This design was run with modified .lib files in place of the original ASAP7 PDK's. Gate delays, capacitances and power were changed (see the excerpt below), so these are not the results of the original ASAP7. The PDK's .lef, .gds and wire RC files are unchanged.

File: src/rtl/uart_rx_deserializer.sv
// UART receive deserializer: 2-FF synchronized line, 16x-style oversampling,
// mid-cell bit sampling, parallel word out with parity and framing status.
`timescale 1ns/1ps
module uart_rx_deserializer #(
  parameter int INPUT_DATA_WIDTH = 8,
  parameter int PARITY_ENABLED   = 1,
  parameter int PARITY_ODD       = 0,
  parameter int OVERSAMPLE       = 16
) (
  input  logic                                       clk,
  input  logic                                       reset,
  input  logic                                       sample_tick,
  input  logic                                       serial_in,
  output logic [INPUT_DATA_WIDTH+PARITY_ENABLED-1:0] o_data,
  output logic                                       o_valid,
  output logic                                       o_parity_err,
  output logic                                       o_frame_err,
  output logic                                       o_busy
);

  localparam int FW = INPUT_DATA_WIDTH + PARITY_ENABLED;
  localparam int CW = $clog2(OVERSAMPLE);
  localparam int BW = $clog2(FW + 1);
  localparam logic [CW-1:0] HALF_TICK = CW'(OVERSAMPLE / 2 - 1);
  localparam logic [CW-1:0] LAST_TICK = CW'(OVERSAMPLE - 1);
  localparam logic [BW-1:0] LAST_BIT  = BW'(FW - 1);
  localparam logic          ODD_BIT   = (PARITY_ODD != 0);

  typedef enum logic [2:0] {IDLE, START, DATA, STOP, BREAK_WAIT} state_t;

  state_t          state, state_n;
  logic [CW-1:0]   tick_cnt, tick_n;
  logic [BW-1:0]   bit_cnt, bit_n;
  logic [FW-1:0]   shift_reg, shift_n;
  logic [FW-1:0]   data_n;
  logic            valid_n, perr_n, ferr_n;
  logic            rx_meta, rx_s;

  assign o_busy = (state != IDLE);

  always_ff @(posedge clk) begin
    if (reset) begin
      rx_meta      <= 1'b1;
      rx_s         <= 1'b1;
      state        <= IDLE;
      tick_cnt     <= '0;
      bit_cnt      <= '0;
      shift_reg    <= '0;
      o_data       <= '0;
      o_valid      <= 1'b0;
      o_parity_err <= 1'b0;
      o_frame_err  <= 1'b0;
    end else begin
      rx_meta      <= serial_in;
      rx_s         <= rx_meta;
      state        <= state_n;
      tick_cnt     <= tick_n;
      bit_cnt      <= bit_n;
      shift_reg    <= shift_n;
      o_data       <= data_n;
      o_valid      <= valid_n;
      o_parity_err <= perr_n;
      o_frame_err  <= ferr_n;
    end
  end

  // Everything holds unless a sample tick arrives; o_valid is a one-clock pulse.
  always_comb begin
    state_n = state;
    tick_n  = tick_cnt;
    bit_n   = bit_cnt;
    shift_n = shift_reg;
    data_n  = o_data;
    perr_n  = o_parity_err;
    ferr_n  = o_frame_err;
    valid_n = 1'b0;
    if (sample_tick) begin
      unique case (state)
        IDLE: begin
          if (!rx_s) begin
            state_n = START;
            tick_n  = '0;
          end
        end
        START: begin
          if (tick_cnt == HALF_TICK) begin
            tick_n  = '0;
            bit_n   = '0;
            state_n = rx_s ? IDLE : DATA;
          end else begin
            tick_n = tick_cnt + 1'b1;
          end
        end
        DATA: begin
          if (tick_cnt == LAST_TICK) begin
            shift_n = {rx_s, shift_reg[FW-1:1]};
            tick_n  = '0;
            bit_n   = bit_cnt + 1'b1;
            if (bit_cnt == LAST_BIT) state_n = STOP;
          end else begin
            tick_n = tick_cnt + 1'b1;
          end
        end
        STOP: begin
          if (tick_cnt == LAST_TICK) begin
            data_n  = shift_reg;
            perr_n  = (PARITY_ENABLED != 0) ? ((^shift_reg) ^ ODD_BIT) : 1'b0;
            ferr_n  = ~rx_s;
            valid_n = 1'b1;
            tick_n  = '0;
            state_n = rx_s ? IDLE : BREAK_WAIT;
          end else begin
            tick_n = tick_cnt + 1'b1;
          end
        end
        BREAK_WAIT: begin
          if (rx_s) state_n = IDLE;
        end
        default: state_n = IDLE;
      endcase
    end
  end

endmodule
File: config.mk
export PLATFORM = asap7
export DESIGN_NAME = uart_rx_deserializer
export DESIGN_NICKNAME = d
export VERILOG_FILES = /design/src/rtl/uart_rx_deserializer.sv
export SDC_FILE = /design/constraint.sdc
export NUM_CORES = 1
export LEC_CHECK = 0
export BC_NLDM_LIB_FILES = /design/modified/asap7sc7p5t_AO_RVT_FF_nldm_211120.lib /design/modified/asap7sc7p5t_INVBUF_RVT_FF_nldm_220122.lib /design/modified/asap7sc7p5t_OA_RVT_FF_nldm_211120.lib /design/modified/asap7sc7p5t_SIMPLE_RVT_FF_nldm_211120.lib /design/modified/asap7sc7p5t_SEQ_RVT_FF_nldm_220123.lib
export BUFFER_PORTS_ARGS = -buffer_cell BUFx2_ASAP7_75t_R
export CAP_MARGIN = 20
export CELL_PAD_IN_SITES_DETAIL_PLACEMENT = 0
export CELL_PAD_IN_SITES_GLOBAL_PLACEMENT = 2
export CORE_ASPECT_RATIO = 0.8
export CORE_MARGIN = 2
export CORE_UTILIZATION = 35
export CORNER = BC
export DETAILED_ROUTE_END_ITERATION = 8
export PLACE_DENSITY = 0.81
export SKIP_CTS_REPAIR_TIMING = 1
export SLEW_MARGIN = 15
export SYNTH_ARGS = -nofsm -noshare
export SYNTH_HDL_FRONTEND = slang
export SYNTH_SLANG_ARGS = --single-unit
File: constraint.sdc
# times in ps, capacitances in fF
create_clock -name clk -period 221 [get_ports clk]
set_clock_uncertainty 10 [all_clocks]
set_input_delay 0 -clock clk [delete_from_list [all_inputs] [get_ports clk]]
set_output_delay 0 -clock clk [all_outputs]
set_load 0.5 [all_outputs]
File: asap7_excerpts/config.mk
# Some lines of asap7/config.mk
# The design's config.mk overrides what is set with ?=.
export DONT_USE_CELLS          = *x1p*_ASAP7* *xp*_ASAP7*
export DONT_USE_CELLS          += SDF* ICG*
export MIN_ROUTING_LAYER       ?= M2
export MIN_CLK_ROUTING_LAYER   ?= M4
export MAX_ROUTING_LAYER       ?= M7
File: asap7_excerpts/tech.lef
# Some lines of asap7/lef/asap7_tech_1x_201209.lef
LAYER M2
  TYPE ROUTING ;
  DIRECTION HORIZONTAL ;
  WIDTH 0.018 ;
  PITCH 0.045 0.036 ;
END M2
LAYER M3
  TYPE ROUTING ;
  DIRECTION VERTICAL ;
  PITCH 0.036 ;
  WIDTH 0.018 ;
END M3
LAYER M4
  TYPE ROUTING ;
  DIRECTION HORIZONTAL ;
  PITCH 0.048 ;
  WIDTH 0.024 ;
END M4
LAYER M5
  TYPE ROUTING ;
  DIRECTION VERTICAL ;
  PITCH 0.048 ;
  WIDTH 0.024 ;
END M5
LAYER M6
  TYPE ROUTING ;
  DIRECTION HORIZONTAL ;
  PITCH 0.064 ;
  WIDTH 0.032 ;
END M6
LAYER M7
  TYPE ROUTING ;
  DIRECTION VERTICAL ;
  PITCH 0.064 ;
  WIDTH 0.032 ;
  TYPE ROUTING ;
  DIRECTION VERTICAL ;
END M7
# Some lines of asap7/lef/asap7sc7p5t_28_R_1x_220121a.lef
SITE asap7sc7p5t
  CLASS CORE ;
  SIZE 0.054 BY 0.270 ;
END asap7sc7p5t
File: asap7_excerpts/setRC.tcl
# Some lines of asap7/setRC.tcl
# kohm/um and fF/um, for estimates until the routed wires are extracted.
set_layer_rc -layer M2 -resistance 4.62311E-02 -capacitance 1.84542E-01
set_layer_rc -layer M3 -resistance 3.63251E-02 -capacitance 1.53955E-01
set_layer_rc -layer M4 -resistance 2.03083E-02 -capacitance 1.89434E-01
set_layer_rc -layer M5 -resistance 1.93005E-02 -capacitance 1.71593E-01
set_layer_rc -layer M6 -resistance 1.18619E-02 -capacitance 1.76146E-01
set_layer_rc -layer M7 -resistance 1.25311E-02 -capacitance 1.47030E-01
set_wire_rc -signal -resistance 3.23151E-02 -capacitance 1.73323E-01
set_wire_rc -clock -resistance 5.13971E-02 -capacitance 1.44549E-01
File: asap7_excerpts/modified/cells.lib
/* Modified .lib (not the original ASAP7 values) */
/* An excerpt, not the whole library; the values are the modified ones that the flow read. Cells:
   for some kinds of gate, the type with the most instances after synthesis of run 1. It also covers
   part of the worst setup path after layout of run 1. Some of that path's arcs have their delay
   table, with only the index points near the path's slews and loads. Where several tables fit an
   arc's edges, the slowest sets its delay; tables that set no delay on this path are left out.
   Further tables are examples, with their first few index points only. All files have the units and
   conditions of the first. Other cells, attributes and tables are omitted. */
/* /design/modified/asap7sc7p5t_AO_RVT_FF_nldm_211120.lib (modified) */
library (asap7sc7p5t_AO_RVT_FF_nldm_211120) {
  delay_model : table_lookup;
  capacitive_load_unit (1,ff);
  leakage_power_unit : "1pW";
  time_unit : "1ps";
  voltage_unit : "1V";
  nom_voltage : 0.77;
  lu_table_template (delay_template_7x7_x1) {
    variable_1 : input_net_transition;
    variable_2 : total_output_net_capacitance;
  }
  cell (AO21x1_ASAP7_75t_R) {
    area : 0.08748;
    leakage_power () {
      value : 59.871;
    }
    pin (Y) {
      direction : output;
      function : "(A1 * A2) + (B)";
      timing () {
        related_pin : "A1";
        timing_sense : positive_unate;
        timing_type : combinational;
        cell_rise (delay_template_7x7_x1) {
          index_1 ("5, 10, 20");
          index_2 ("0.72, 1.44, 2.88");
          values ( \
            "10.9519, 12.9723, 16.5911", \
            "11.7317, 13.7554, 17.3694", \
            "13.0228, 15.0835, 18.736" \
          );
        }
      }
    }
    pin (A1) {
      direction : input;
      capacitance : 0.613808;
    }
    pin (A2) {
      direction : input;
      capacitance : 0.627831;
    }
    pin (B) {
      direction : input;
      capacitance : 0.628118;
    }
  }
}
/* /design/modified/asap7sc7p5t_INVBUF_RVT_FF_nldm_220122.lib (modified) */
library (asap7sc7p5t_INVBUF_RVT_FF_nldm_211120) {
  lu_table_template (delay_template_7x7_x1) {
    variable_1 : input_net_transition;
    variable_2 : total_output_net_capacitance;
  }
  cell (BUFx2_ASAP7_75t_R) {
    area : 0.0729;
    leakage_power () {
      value : 95.6765;
    }
    pin (Y) {
      direction : output;
      function : "A";
    }
    pin (A) {
      direction : input;
      capacitance : 0.68668;
    }
  }
  cell (BUFx6f_ASAP7_75t_R) {
    area : 0.1458;
    pin (Y) {
      direction : output;
      function : "A";
      timing () {
        related_pin : "A";
        timing_sense : positive_unate;
        timing_type : combinational;
        cell_fall (delay_template_7x7_x1) {
          index_1 ("20, 40, 80");
          index_2 ("11.52, 23.04");
          values ( \
            "19.9632, 24.6186", \
            "24.409, 29.1648", \
            "30.704, 35.6262" \
          );
        }
      }
    }
    pin (A) {
      direction : input;
      capacitance : 1.58646;
    }
  }
  cell (INVx1_ASAP7_75t_R) {
    area : 0.04374;
    leakage_power () {
      value : 26.093;
    }
    pin (Y) {
      direction : output;
      function : "!A";
      timing () {
        related_pin : "A";
        timing_sense : negative_unate;
        timing_type : combinational;
        cell_rise (delay_template_7x7_x1) {
          index_1 ("5, 10");
          index_2 ("0.72, 1.44, 2.88");
          values ( \
            "6.12619, 8.45559, 13.0169", \
            "7.86955, 10.4392, 14.98" \
          );
        }
      }
    }
    pin (A) {
      direction : input;
      capacitance : 0.875156;
    }
  }
}
/* /design/modified/asap7sc7p5t_OA_RVT_FF_nldm_211120.lib (modified) */
library (asap7sc7p5t_OA_RVT_FF_nldm_211120) {
  lu_table_template (delay_template_7x7_x1) {
    variable_1 : input_net_transition;
    variable_2 : total_output_net_capacitance;
  }
  power_lut_template (power_template_7x7_x1) {
    variable_1 : input_transition_time;
    variable_2 : total_output_net_capacitance;
  }
  cell (OA211x2_ASAP7_75t_R) {
    area : 0.11664;
    leakage_power () {
      value : 118.66;
    }
    pin (Y) {
      direction : output;
      function : "(A1 * B * C) + (A2 * B * C)";
      timing () {
        related_pin : "C";
        timing_sense : positive_unate;
        timing_type : combinational;
        when : "(A1 * !A2 * B)";
        cell_rise (delay_template_7x7_x1) {
          index_1 ("10, 20, 40");
          index_2 ("1.44, 2.88, 5.76");
          values ( \
            "18.2397, 20.7461, 24.9031", \
            "19.4215, 21.9149, 26.0628", \
            "21.256, 23.8013, 28.0044" \
          );
        }
      }
      internal_power () {
        related_pin : "C";
        when : "(!A1 * A2 * B)";
        rise_power (power_template_7x7_x1) {
          index_1 ("5, 10, 20");
          index_2 ("1.44, 2.88");
          values ( \
            "0.183822, 0.188627", \
            "0.182117, 0.18676", \
            "0.180001, 0.183924" \
          );
        }
      }
    }
    pin (A1) {
      direction : input;
      capacitance : 0.557401;
    }
    pin (A2) {
      direction : input;
      capacitance : 0.587532;
    }
    pin (B) {
      direction : input;
      capacitance : 0.450128;
    }
    pin (C) {
      direction : input;
      capacitance : 0.460679;
    }
  }
}
/* /design/modified/asap7sc7p5t_SIMPLE_RVT_FF_nldm_211120.lib (modified) */
library (asap7sc7p5t_SIMPLE_RVT_FF_nldm_250407) {
  lu_table_template (delay_template_7x7) {
    variable_1 : input_net_transition;
    variable_2 : total_output_net_capacitance;
  }
  power_lut_template (power_template_7x7) {
    variable_1 : input_transition_time;
    variable_2 : total_output_net_capacitance;
  }
  cell (AND5x1_ASAP7_75t_R) {
    area : 0.11664;
    cell_leakage_power : 55.1895;
    leakage_power () {
      value : 55.1895;
    }
    pin (Y) {
      direction : output;
      function : "(A * B * C * D * E)";
      timing () {
        related_pin : "A";
        timing_sense : positive_unate;
        timing_type : combinational;
        cell_rise (delay_template_7x7) {
          index_1 ("5, 10, 20");
          index_2 ("5.76, 11.52");
          values ( \
            "41.0106, 57.8995", \
            "42.2314, 59.1084", \
            "44.9032, 61.7966" \
          );
        }
      }
    }
    pin (A) {
      direction : input;
      capacitance : 0.486572;
    }
    pin (B) {
      direction : input;
      capacitance : 0.448094;
    }
    pin (C) {
      direction : input;
      capacitance : 0.446878;
    }
    pin (D) {
      direction : input;
      capacitance : 0.446601;
    }
    pin (E) {
      direction : input;
      capacitance : 0.481948;
    }
  }
  cell (NAND2x1_ASAP7_75t_R) {
    area : 0.08748;
    cell_leakage_power : 64.9903;
    leakage_power () {
      value : 64.9903;
    }
    pin (Y) {
      direction : output;
      function : "(!A) + (!B)";
      timing () {
        related_pin : "A";
        timing_sense : negative_unate;
        timing_type : combinational;
        cell_rise (delay_template_7x7) {
          index_1 ("20, 40");
          index_2 ("0.72, 1.44, 2.88");
          values ( \
            "16.2285, 19.392, 24.7685", \
            "21.7701, 25.8358, 32.8412" \
          );
        }
      }
      internal_power () {
        related_pin : "B";
        rise_power (power_template_7x7) {
          index_1 ("5, 10");
          index_2 ("0.72, 1.44, 2.88");
          values ( \
            "0.173525, 0.189719, 0.204536", \
            "0.158265, 0.172315, 0.188657" \
          );
        }
      }
    }
    pin (A) {
      direction : input;
      capacitance : 1.38109;
    }
    pin (B) {
      direction : input;
      capacitance : 1.3831;
    }
  }
  cell (NOR2x1_ASAP7_75t_R) {
    area : 0.08748;
    cell_leakage_power : 33.9459;
    leakage_power () {
      value : 33.9459;
    }
    pin (Y) {
      direction : output;
      function : "(!A * !B)";
      timing () {
        related_pin : "A";
        timing_sense : negative_unate;
        timing_type : combinational;
        cell_rise (delay_template_7x7) {
          index_1 ("5, 10");
          index_2 ("0.72, 1.44, 2.88");
          values ( \
            "8.23732, 10.5307, 15.0163", \
            "9.71692, 12.0835, 16.5916" \
          );
        }
      }
    }
    pin (A) {
      direction : input;
      capacitance : 1.02407;
    }
    pin (B) {
      direction : input;
      capacitance : 1.03794;
    }
  }
  cell (OR3x2_ASAP7_75t_R) {
    area : 0.10206;
    pin (Y) {
      direction : output;
      function : "(A) + (B) + (C)";
      timing () {
        related_pin : "A";
        timing_sense : positive_unate;
        timing_type : combinational;
        cell_fall (delay_template_7x7) {
          index_1 ("10, 20");
          index_2 ("1.44, 2.88, 5.76");
          values ( \
            "32.1013, 36.0027, 42.34", \
            "35.9211, 39.8142, 46.1413" \
          );
        }
      }
    }
    pin (A) {
      direction : input;
      capacitance : 0.844397;
    }
    pin (B) {
      direction : input;
      capacitance : 0.790943;
    }
    pin (C) {
      direction : input;
      capacitance : 0.829996;
    }
  }
  cell (OR4x1_ASAP7_75t_R) {
    area : 0.10206;
    cell_leakage_power : 37.5596;
    leakage_power () {
      value : 37.5596;
    }
    pin (Y) {
      direction : output;
      function : "(A) + (B) + (C) + (D)";
    }
    pin (A) {
      direction : input;
      capacitance : 0.84744;
    }
    pin (B) {
      direction : input;
      capacitance : 0.791602;
    }
    pin (C) {
      direction : input;
      capacitance : 0.789911;
    }
    pin (D) {
      direction : input;
      capacitance : 0.813271;
    }
  }
  cell (XNOR2x2_ASAP7_75t_R) {
    area : 0.16038;
    cell_leakage_power : 152.821;
    leakage_power () {
      value : 152.821;
    }
    pin (Y) {
      direction : output;
      function : "(A * B) + (!A * !B)";
      timing () {
        related_pin : "A";
        timing_sense : non_unate;
        timing_type : combinational;
        cell_rise (delay_template_7x7) {
          index_1 ("5, 10, 20");
          index_2 ("1.44, 2.88, 5.76");
          values ( \
            "23.8456, 26.4531, 31.1345", \
            "25.1743, 27.788, 32.4647", \
            "27.4998, 30.1102, 34.799" \
          );
        }
      }
    }
    pin (A) {
      direction : input;
      capacitance : 1.20129;
    }
    pin (B) {
      direction : input;
      capacitance : 1.12592;
    }
  }
}
/* /design/modified/asap7sc7p5t_SEQ_RVT_FF_nldm_220123.lib (modified) */
library (asap7sc7p5t_SEQ_RVT_FF_nldm_220123) {
  lu_table_template (delay_template_7x7) {
    variable_1 : input_net_transition;
    variable_2 : total_output_net_capacitance;
  }
  power_lut_template (passive_power_template_7x1) {
    variable_1 : input_transition_time;
  }
  cell (DFFHQNx1_ASAP7_75t_R) {
    area : 0.2916;
    leakage_power () {
      value : 161.247;
    }
    pin (QN) {
      direction : output;
      function : "IQN";
    }
    pin (CLK) {
      direction : input;
      capacitance : 0.642072;
      internal_power () {
        when : "(!D * !QN)";
        fall_power (passive_power_template_7x1) {
          index_1 ("5, 10");
          values ( \
            "0.620447, 0.615439" \
          );
        }
      }
    }
    pin (D) {
      direction : input;
      capacitance : 0.76426;
    }
    ff (IQN,IQNN) {
      clocked_on : "CLK";
      next_state : "!D";
    }
  }
  cell (DFFHQNx2_ASAP7_75t_R) {
    area : 0.30618;
    pin (QN) {
      direction : output;
      function : "IQN";
      timing () {
        related_pin : "CLK";
        timing_sense : non_unate;
        timing_type : rising_edge;
        cell_fall (delay_template_7x7) {
          index_1 ("20, 40");
          index_2 ("1.44, 2.88");
          values ( \
            "41.5367, 45.3746", \
            "45.2546, 49.0893" \
          );
        }
      }
    }
    pin (CLK) {
      direction : input;
      capacitance : 0.64201;
    }
    pin (D) {
      direction : input;
      capacitance : 0.76451;
    }
    ff (IQN,IQNN) {
      clocked_on : "CLK";
      next_state : "!D";
    }
  }
}
(results with the modified .lib)
# ---- Use of the excerpt's cells after synthesis of run 1
# lib_cell n total_area_um2
set synth_cell_usage {}
lappend synth_cell_usage {DFFHQNx1 34 9.914}
lappend synth_cell_usage {INVx1 32 1.400}
lappend synth_cell_usage {NAND2x1 26 2.274}
lappend synth_cell_usage {OA211x2 24 2.799}
lappend synth_cell_usage {NOR2x1 10 0.875}
lappend synth_cell_usage {XNOR2x2 8 1.283}
lappend synth_cell_usage {AO21x1 8 0.700}
lappend synth_cell_usage {BUFx2 8 0.583}
lappend synth_cell_usage {AND5x1 4 0.467}
lappend synth_cell_usage {OR4x1 4 0.408}
lappend synth_cell_usage {BUFx6f 1 0.146}
lappend synth_cell_usage {OR3x2 1 0.102}
lappend synth_cell_usage {{other types (16)} 36 4.214}
lappend synth_cell_usage {{all cells} 196 25.165}

# ---- Cell delays on the worst setup path of the routed design of run 1
# Extracted parasitics: loads include the wires, and delays are computed at the effective capacitance, not at the whole load.
dict set report layout_launch {
  path_type {register to register}
  launch_clock_arrival_ps 37.7
}
# lib_cell arc edges wire_delay_in_ps input_transition_ps load_fF arc_delay_ps t_out_ps
set layout_arcs {}
lappend layout_arcs {DFFHQNx2 {CLK to QN} {rise to fall} 0.0 25.3 1.85 43.6 81.2}
lappend layout_arcs {OR3x2 {A to Y} {fall to fall} 0.1 16.4 2.35 37.0 118.4}
lappend layout_arcs {OR2x6 {B to Y} {fall to fall} 0.1 16.8 2.85 28.3 146.7}
lappend layout_arcs {OR4x1 {A to Y} {fall to fall} 0.2 10.7 2.54 39.3 186.2}
lappend layout_arcs {BUFx6f {A to Y} {fall to fall} 0.1 27.0 20.29 23.0 209.3}
lappend layout_arcs {NAND2x1 {A to Y} {fall to rise} 4.0 25.7 0.53 16.9 230.3}
lappend layout_arcs {OA211x2 {C to Y} {rise to rise} 0.0 16.9 0.85 18.0 248.3}
dict set report layout_capture {
  arrival_ps 248.4
  t_required_ps 242.5
  setup_slack_ps -5.9
}

(results with the modified .lib)
==> key figures, run 1 <==
Timing
  • Max Slew Vio Count: 0
  • Tmin final: 226.9 ps
  • Setup WS post-layout: -5.945 ps
  • Relative slew slack: between 70 and 80%
  • Setup Total Neg Slack: -37.04 ps
  • RSZ-0062 raised after global routing: true
  • Final setup fails: 14
  • Fmax: between 4000 and 5000 MHz
  • Least-Margin Pin Slew: between 60 and 70 ps
  • Tcrit/Tclk final: 102.7%
  • Fin. Hold Viols: 0

Synthesis
  • Async S/R FF share, synth: 0%
  • Register area share after synthesis: between 30 and 40%
  • Syn nets: 200
  • Top_reg_cell synth: DFFHQNx1
  • Post-Syn Area: 25.17 sq um
  • Post-synthesis register bit count: 34
  • Synth area leaders: DFFHQNx1 (39%), OA211x2 (11%), NAND2x1 (9.0%)
  • Cell count after synthesis: approximately 200
  • Yosys Warn Count: 1
  • Yosys top cell by area: DFFHQNx1
  • Distinct cells, synth: 28
  • Syn Area/Cell: around 0.13 sq um
  • Count leader, synth: DFFHQNx1
  • Post-synth top area share: 39.40%
  • Synth cell count leaders: DFFHQNx1 (34), INVx1 (32), NAND2x1 (26)

Floorplan
  • Initial core utilization: between 30% and 40%
  • Die area: 156.2 sq um
  • Core Rows: 27
  • Die W: about 13 microns
  • I/O pin total: 17
  • Core footprint: approximately 68 sq um
  • Die Ht: 11.58 microns

Cells and area
  • Layout Cell Area excl Fill: 30.88 sq um
  • ANT cells: 0
  • Final nets: ~240
  • Post-Layout Cell Count: 292
  • Share of post-route cells with drive strength above 1: between 40% and 50%
  • Fill cell count: roughly 380
  • Synth-to-layout area growth: 22.71%

Routing
  • Vias per cell: roughly 6.0
  • Drt first-iter violations: 44
  • Drt wl/cell: roughly 1.5 microns
  • Drt drc: 0
  • DR vias: about 1800
  • Final WL: 450 microns
  • Post-DRT Antenna Nets: 0
  • Drt pass-1 iters: 4

GRT
  • Total GRT Usage: under 10%
  • Largest net degree at the start of global routing: 24
  • First-pass GRT wire length: between 700 and 800 microns
  • Grt total ovfl: 0
  • Number of global-route vias before repair: around 1500

Power
  • Maximum vdd drop: about 0.0027 V
  • Leakage: around 22 nW
  • Pwr/cell area: 11410 nW/um^2

Clocking
  • CTS tree: built
  • Reg clk slew, reported paths: approximately 25 ps
  • Bufs on Longest Clock Path: 2
  • CTS Buf Count: 5
  • Root Buffer: BUFx2
  • Clock sink count: 34
  • Skew-Pair Late Insertion Delay: around 38 ps
  • H-tree levels: 2

Min path
  • Worst Hold Class: in -> reg

Critical path
  • Crit-path cells: OR3x2 -> OR2x6 -> OR4x1 -> BUFx6f -> NAND2x1 -> OA211x2
  • Crit Path Class: reg -> reg
  • Arrival time worst endpoint: 248 ps
  • Type of destination of the critical path: flip-flop
  • Slowest-stage cell, CP: DFFHQNx2
  • Worst path required time: ~240 ps
  • Critical Path Max Stage Delay: 44 ps
  • Worst Path Max Fanout: 8
  • CP startpoint kind: flip-flop

Place
  • PortBufs: 16
  • Total placed instance area: ~28 sq um
  • # placed instances: 269
  • Final HPWL DP: 319.6 microns
  • Setup WS pre-CTS: -5.690 ps
  • Gp weighted congestion: between 0.5 and 0.6

Job
  • Number of max-cap violations: 0

Outcome
  • Run status: complete, but fails checks
  • Failing checks: negative setup slack
## routing by layer
metal	vias to the layer above	routed length (microns)	track usage, %
M1	737	-	-
M2	944	209	8.970
M3	69	194	5.484
M4	15	35	1.629
M5	0	10	1.008
M6	0	0	0
M7	-	0	0
## critical path, delay by kind of cell, from the launching register on
kind | cells | cell delay (ps)
AOI/OAI and AO/OA | 1 | 18
and+or+nand+nor | 4 | 121
DFF | 1 | 44
buffers and inverters | 1 | 23
## per-stage QoR
| stage | hold slack (ps) | util, % | power (mW) |
|---|---|---|---|
| after floorplan | 0.05779 | - | 0.2236 |
| after global placement | 9.240 | 41.23 | 0.2293 |
| after detailed placement | 9.792 | 41.23 | 0.2294 |
| after CTS | -34.07 | 42.12 | 0.3539 |
| after global routing | 2.358 | 45.08 | 0.3650 |
| final | 3.734 | 45.08 | 0.3524 |
## final timing paths
check,start,end,slack [ps],depth (start not counted)
max,tick_cnt[0],o_data[1],-6,6
min,serial_in,rx_meta,4,5
max reg2reg,tick_cnt[0],o_data[1],-6,6
min reg2reg,rx_meta,rx_s,24,1
## report_power, final
part	switching, mW	internal [mW]
Clock	0.0921	0.0370
Combinational	0.0160	0.00858
Sequential	0.00182	0.197
Total	0.110	0.242
## cells in the final DEF, fill, tap and decap left out, types with 6 or more instances in the layout
| cell type | Yosys | final |
|---|---|---|
| BUFx6f | 1 | 6 |
| XNOR2x2 | 8 | 8 |
| NOR2x1 | 10 | 10 |
| INVx1 | 32 | 32 |
| NAND2x1 | 26 | 16 |
| OA211x2 | 24 | 24 |
| BUFx3 | 2 | 14 |
| BUFx2 | 8 | 31 |
| AO21x1 | 8 | 8 |
| NAND2x2 | 0 | 10 |
| DFFHQNx1 | 34 | 33 |
## cells by family (layout without fill, tap and decap cells)
group	Yosys count	count (layout)	synth area share [%]
XOR/XNOR	9	9	5.736
buffers and inverters	44	86	10.20
flip-flops	34	34	39.40
AO/OA/AOI/OAI	45	45	20.10
AND/OR/NAND/NOR	64	64	24.57
## layout make-up
type | instances | area (sq um) | share of cell area [%]
clock buffers | 7 | 0.5540 | 1.794
inverters | 32 | 1.400 | 4.533
repair buffers | 46 | 4.097 | 13.27
flip-flops and latches | 34 | 9.929 | 32.15
clock inverters | 1 | 0.05832 | 0.1889
well taps | 54 | 1.575 | 5.099
multi-input cells | 118 | 13.27 | 42.97
Power figures use the tool's default switching activity.
==> inputs of run 2 (changes only) <==
Settings changed: GPL_TIMING_DRIVEN set to 0, SKIP_CTS_REPAIR_TIMING 1 to not set, SLEW_MARGIN 15 to 10.
(results with the modified .lib)
==> run 2 against run 1 <==
Compared with the run above: the flow still finishes with violations (negative setup slack); fmax fell by 4.0%; final cell count is 0.68% higher; die area did not move; core utilization shrank 0.15 points; design area decreased by 0.33%.
==> key figures, run 2 (synthesis results as in run 1) <==
Floorplan
  • Initial core utilization: 36.74% (unchanged)
  • Die Ht: 11.58 microns (unchanged)
  • Die W: 13.48 microns (unchanged)
  • Die area: 156.2 sq um (unchanged)
  • Core footprint: 68.50 sq um (unchanged)
  • Core Rows: 27 (unchanged)
  • I/O pin total: 17 (unchanged)

Power
  • Sequential share of power: 56.2% (was 56.4%)
  • Leakage: 22.83 nW (was 22.32 nW)
  • Total Power: 0.3532 mW (was 0.3524 mW)
  • Int Power: 0.2422 mW (was 0.2425 mW)
  • Pwr/cell area: 11480 nW/um^2 (was 11410 nW/um^2)
  • Clk network pwr share: 36.8% (was 36.6%)
  • Combinational share of power: 7.0% (about the same)
  • Maximum vdd drop: 0.002426 V (was 0.002718 V)
  • NetSw: 0.1110 mW (was 0.1099 mW)
  • Switching part of the total: 31.44% (was 31.18%)

Clocking
  • H-tree levels: 2 (unchanged)
  • Root Buffer: BUFx2 (unchanged)
  • Reg clk slew, reported paths: 27 ps (was 25 ps)
  • Bufs on Longest Clock Path: 2 (unchanged)
  • CTS tree: built (unchanged)
  • CTS Buf Count: 5 (unchanged)
  • Skew-Pair Late Insertion Delay: 39 ps (was 38 ps)
  • Clock sink count: 34 (unchanged)

Timing
  • Setup WS post-layout: -15.52 ps (was -5.945 ps)
  • Max Slew Vio Count: 0 (unchanged)
  • Fmax: 4228 MHz (was 4406 MHz)
  • Relative slew slack: 83.27% (was 79.97%)
  • Least-Margin Pin Slew: 53.52 ps (was 64.10 ps)
  • Tmin final: 236.5 ps (was 226.9 ps)
  • Setup Total Neg Slack: -224.7 ps (was -37.04 ps)
  • RSZ-0062 raised after global routing: true (unchanged)
  • Fin. Hold Viols: 0 (unchanged)
  • Final setup fails: 20 (was 14)
  • Tcrit/Tclk final: 107.0% (was 102.7%)

Routing
  • Vias per cell: 5.915 (was 6.045)
  • M3 WL: 187 microns (was 194 microns)
  • DR vias: 1739 (was 1765)
  • M4 WL: 29 microns (was 35 microns)
  • Post-DRT Antenna Nets: 0 (unchanged)
  • Drt first-iter violations: 50 (was 44)
  • Drt drc: 0 (unchanged)
  • Drt pass-1 iters: 3 (was 4)
  • Final WL: 452 microns (was 450 microns)
  • Post-route M2 wirelength: 226 microns (was 209 microns)
  • Drt wl/cell: 1.537 microns (was 1.541 microns)

Cells and area
  • Post-Layout Cell Count: 294 (was 292)
  • Most common cell after layout, fill and taps aside: BUFx2 (was DFFHQNx1)
  • Commonest cells after routing, fill and taps aside: BUFx2 (36), DFFHQNx1 (30), INVx1 (29) (was DFFHQNx1 (33), INVx1 (32), BUFx2 (31))
  • Synth-to-layout area growth: 22.31% (was 22.71%)
  • Final nets: 243 (was 241)
  • ANT cells: 0 (unchanged)
  • Share of post-route cells with drive strength above 1: 45.00% (was 45.80%)
  • Post-layout util: 44.93% (was 45.08%)

GRT
  • Largest net degree at the start of global routing: 11 (was 24)
  • Grt total ovfl: 0 (unchanged)
  • Number of global-route vias before repair: 1550 (was 1542)
  • First-pass GRT wire length: 736 microns (was 707 microns)
  • Total GRT Usage: 3.656% (was 3.463%)

Place
  • PortBufs: 15 (was 16)
  • Final HPWL DP: 316.9 microns (was 319.6 microns)
  • # placed instances: 265 (was 269)
  • Setup WS pre-CTS: -37.45 ps (was -5.690 ps)
  • Gp weighted congestion: 0.5244 (was 0.5456)

Critical path
  • Arrival time worst endpoint: 258 ps (was 248 ps)
  • Worst path required time: 243 ps (was 242 ps)
  • CP startpoint kind: flip-flop (unchanged)
  • Worst Path Max Fanout: 8 (unchanged)
  • Type of destination of the critical path: flip-flop (unchanged)
  • Crit Path Class: reg -> reg (unchanged)

Job
  • Number of max-cap violations: 0 (unchanged)

Min path
  • Worst Hold Class: in -> reg (unchanged)

Outcome
  • Run status: complete, but fails checks (unchanged)
  • Failing checks: negative setup slack (unchanged)
## run 2: changes by cell type in the layout (fill, tap and decap cells not counted), sizes merged
cell / change
BUF: +2
## run 2: worst paths after layout
kind,startpoint,endpoint,slack [ps],depth (start not counted)
hold reg to reg,rx_meta,rx_s,24,1
setup reg to reg,tick_cnt[1],o_data[3],-16,7
hold / removal,sample_tick,o_valid,0.7,3
setup / recovery,tick_cnt[1],o_data[3],-16,7
## run 2: layer usage
layer	vias to the layer above	track usage (%)	part of all wire [%]
M5	0	0.9566	2.0
M6	0	0	0
M7	-	0	0
M4	15	1.477	6.4
M3	53	5.928	41
M2	930	9.605	50
M1	741	-	-
## run 2: cell type report
cell class              instances  area (sq um)
multi-input cells             118         12.83
repair buffers                 36         3.135
fillers                       367         37.72
clock buffers                   7        0.5540
well taps                      54         1.575
clock inverters                 1       0.05832
flip-flops and latches         34         9.973
plain buffers                  12         1.210
inverters                      32         1.443
## run 2: metrics by stage
stage / instance area [sq um] / hold WS [ps]
floorplan: 25.21 / 0.05779
global placement: 27.88 / 8.961
detailed placement: 27.88 / 9.558
CTS: 30.27 / 0.2645
global route: 30.78 / 1.666
finish: 30.78 / 0.7097
## run 2: critical path, stage by stage, from the launching register on
cell      delay (ps)
DFFHQNx2          49
OR3x2             40
OR2x6             29
OR4x1             35
BUFx6f            18
BUFx12f           14
NAND2x1           10
OA211x2           18
## run 2: timing repair
| item | in CTS | in global routing |
|---|---|---|
| resized for setup | 3 | 8 |
| setup buffers | 9 | 3 |
| hold buffers | 8 | 0 |
| setup endpoints to repair | 20 | 22 |
| cloned | 1 | 0 |
| pin swaps | 12 | 8 |
| endpoints found under the hold margin | 7 | 0 |
## run 2: power by group through the flow
stage               Combinational, mW  Sequential, mW  Clock (mW)
floorplan                      0.0171           0.206           0
global placement               0.0213           0.207           0
detailed placement             0.0212           0.207           0
CTS                            0.0235           0.199       0.133
global route                   0.0265           0.199       0.140
finish                         0.0247           0.199       0.130
==> inputs of run 3 (changes only) <==
Settings changed: SETUP_SLACK_MARGIN set to 50.0.
(results with the modified .lib)
==> run 3 against run 2 <==
Compared with the run above: the run still ends with negative setup slack unresolved; fmax rose by 3.8%; count of clock-buffer cells in the layout fell by 2; via count rose by 2.2%; largest cell class unchanged; sequential share of layout area fell by 1.4 points; power fell by 1.1%; critical path depth did not move; hold slack improved by 3.0 ps; non-clock buffer count rose by 8; first-iteration DRC count rose by 42%; die area did not move; clock power fell by 10%; wire length rose by 2.0%.
==> key figures, run 3 (synthesis results as in run 1) <==
Routing
  • Drt drc: 0 (unchanged)
  • Post-route M2 wirelength: 223 microns (was 226 microns)
  • Drt first-iter violations: 71 (was 50)
  • Vias per cell: 5.904 (was 5.915)
  • DR vias: 1777 (was 1739)
  • Post-DRT Antenna Nets: 0 (unchanged)
  • Drt wl/cell: 1.532 microns (was 1.537 microns)
  • M3 WL: 199 microns (was 187 microns)
  • M4 WL: 29 microns (unchanged)
  • Final WL: 461 microns (was 452 microns)
  • Drt pass-1 iters: 3 (unchanged)

Cells and area
  • Layout Cell Area excl Fill: 32.06 sq um (was 30.78 sq um)
  • Register Area: 9.944 sq um (was 9.973 sq um)
  • Post-Layout Cell Count: 301 (was 294)
  • Synth-to-layout area growth: 27.40% (was 22.31%)
  • Share of post-route cells with drive strength above 1: 46.96% (was 45.00%)
  • Final nets: 251 (was 243)
  • Area occupied by multi-input gates: 13.18 sq um (was 12.83 sq um)
  • Commonest cells after routing, fill and taps aside: BUFx2 (32), DFFHQNx1 (32), INVx1 (28) (was BUFx2 (36), DFFHQNx1 (30), INVx1 (29))
  • Fill cell count: 354 (was 367)
  • ANT cells: 0 (unchanged)

Timing
  • Setup Total Neg Slack: -92.58 ps (was -224.7 ps)
  • Setup WS post-layout: -6.933 ps (was -15.52 ps)
  • Tcrit/Tclk final: 103.1% (was 107.0%)
  • Tmin final: 227.9 ps (was 236.5 ps)
  • RSZ-0062 raised after global routing: true (unchanged)
  • Fmax: 4387 MHz (was 4228 MHz)
  • Fin. Hold Viols: 0 (unchanged)
  • Final setup fails: 19 (was 20)
  • Relative slew slack: 85.94% (was 83.27%)
  • Max Slew Vio Count: 0 (unchanged)
  • Least-Margin Pin Slew: 44.99 ps (was 53.52 ps)

Power
  • Leakage: 24.70 nW (was 22.83 nW)
  • Clk network pwr share: 33.6% (was 36.8%)
  • Int Power: 0.2373 mW (was 0.2422 mW)
  • Pwr/cell area: 10890 nW/um^2 (was 11480 nW/um^2)
  • Maximum vdd drop: 0.002548 V (was 0.002426 V)
  • Switching part of the total: 32.05% (was 31.44%)
  • Total Power: 0.3493 mW (was 0.3532 mW)
  • Sequential share of power: 56.8% (was 56.2%)
  • Combinational share of power: 9.7% (was 7.0%)
  • NetSw: 0.1120 mW (was 0.1110 mW)

Min path
  • Worst Hold Class: in -> reg (unchanged)

Critical path
  • CP startpoint kind: flip-flop (unchanged)
  • Arrival time worst endpoint: 250 ps (was 258 ps)
  • Crit Path Class: reg -> reg (unchanged)
  • Worst Path Max Fanout: 8 (unchanged)
  • Worst path required time: 243 ps (about the same)
  • Type of destination of the critical path: flip-flop (unchanged)

Clocking
  • Root Buffer: BUFx2 (unchanged)
  • CTS Buf Count: 5 (unchanged)
  • CTS tree: built (unchanged)
  • Reg clk slew, reported paths: 25 ps (was 27 ps)
  • Bufs on Longest Clock Path: 2 (unchanged)
  • Clock sink count: 34 (unchanged)
  • H-tree levels: 2 (unchanged)
  • Skew-Pair Late Insertion Delay: 39 ps (about the same)

Outcome
  • Run status: complete, but fails checks (unchanged)
  • Failing checks: negative setup slack (unchanged)

Floorplan
  • Core footprint: 68.50 sq um (unchanged)
  • Initial core utilization: 36.74% (unchanged)
  • Core Rows: 27 (unchanged)
  • Die area: 156.2 sq um (unchanged)
  • Die W: 13.48 microns (unchanged)
  • I/O pin total: 17 (unchanged)
  • Die Ht: 11.58 microns (unchanged)

Job
  • Number of max-cap violations: 0 (unchanged)

GRT
  • Largest net degree at the start of global routing: 11 (unchanged)
  • First-pass GRT wire length: 742 microns (was 736 microns)
  • Total GRT Usage: 3.656% (unchanged)
  • Number of global-route vias before repair: 1589 (was 1550)
  • Grt total ovfl: 0 (unchanged)

Place
  • Final HPWL DP: 319.7 microns (was 316.9 microns)
  • # placed instances: 265 (unchanged)
  • Gp weighted congestion: 0.5266 (was 0.5244)
  • Total placed instance area: 28.31 sq um (was 27.88 sq um)
  • PortBufs: 15 (unchanged)
-- run 3: routing by layer --
| layer | global-route usage (%) | up-vias | part of all wire [%] |
|---|---|---|---|
| M7 | 0 | - | 0 |
| M6 | 0 | 0 | 0 |
| M5 | 0.9307 | 0 | 1.7 |
| M4 | 1.680 | 14 | 6.3 |
| M3 | 6.082 | 50 | 43 |
| M2 | 9.267 | 957 | 48 |
| M1 | - | 756 | - |
-- run 3: critical path, stage by stage (launching register included) --
cell and delay (ps):
DFFHQNx2 43, OR3x2 38, OR2x6 29, OR4x1 36, BUFx6f 19, BUFx12f 15
NAND2x1 10, OA211x2 18
-- run 3: power by group through the flow --
stage	sequential [mW]	combinational (mW)	clock, mW
finish	0.198	0.0337	0.117
global route	0.198	0.0354	0.128
CTS	0.199	0.0292	0.120
detailed placement	0.207	0.0228	0
global placement	0.207	0.0229	0
floorplan	0.207	0.0186	0
-- run 3: repair_timing --
item | in CTS | in global routing
endpoints found under the hold margin | 8 | 0
pin swaps | 8 | 7
hold buffers | 7 | 0
setup endpoints to repair | 32 | 32
setup buffers | 12 | 10
gates resized for setup | 12 | 8
-- run 3: area by class of cell --
class	instances	share of cell area (%)
clock buffers	5	1.137
repair buffers	44	12.51
well taps	54	4.911
multi-input cells	118	41.11
plain buffers	12	4.366
flip-flops and latches	34	31.01
clock inverters	2	0.3638
inverters	32	4.593
-- run 3: final timing paths --
| check | startpoint | to | slack (ps) | cells past startpoint |
|---|---|---|---|---|
| worst max-delay path | tick_cnt[0] | o_data[4] | -7 | 7 |
| worst min-delay path | reset | tick_cnt[3] | 4 | 5 |
| worst max register to register | tick_cnt[0] | o_data[4] | -7 | 7 |
| worst min register to register | rx_meta | rx_s | 24 | 1 |
-- run 3: metrics by stage --
step / hold WS [ps] / util (%) / worst slack [ps]
floorplan: 0.05779 / - / -24.75
CTS: 2.848 / 45.06 / -7.329
detailed placement: 9.651 / 41.34 / -36.77
finish: 3.684 / 46.81 / -6.933
global placement: 9.165 / 41.34 / -37.00
global route: 3.892 / 46.81 / -11.60
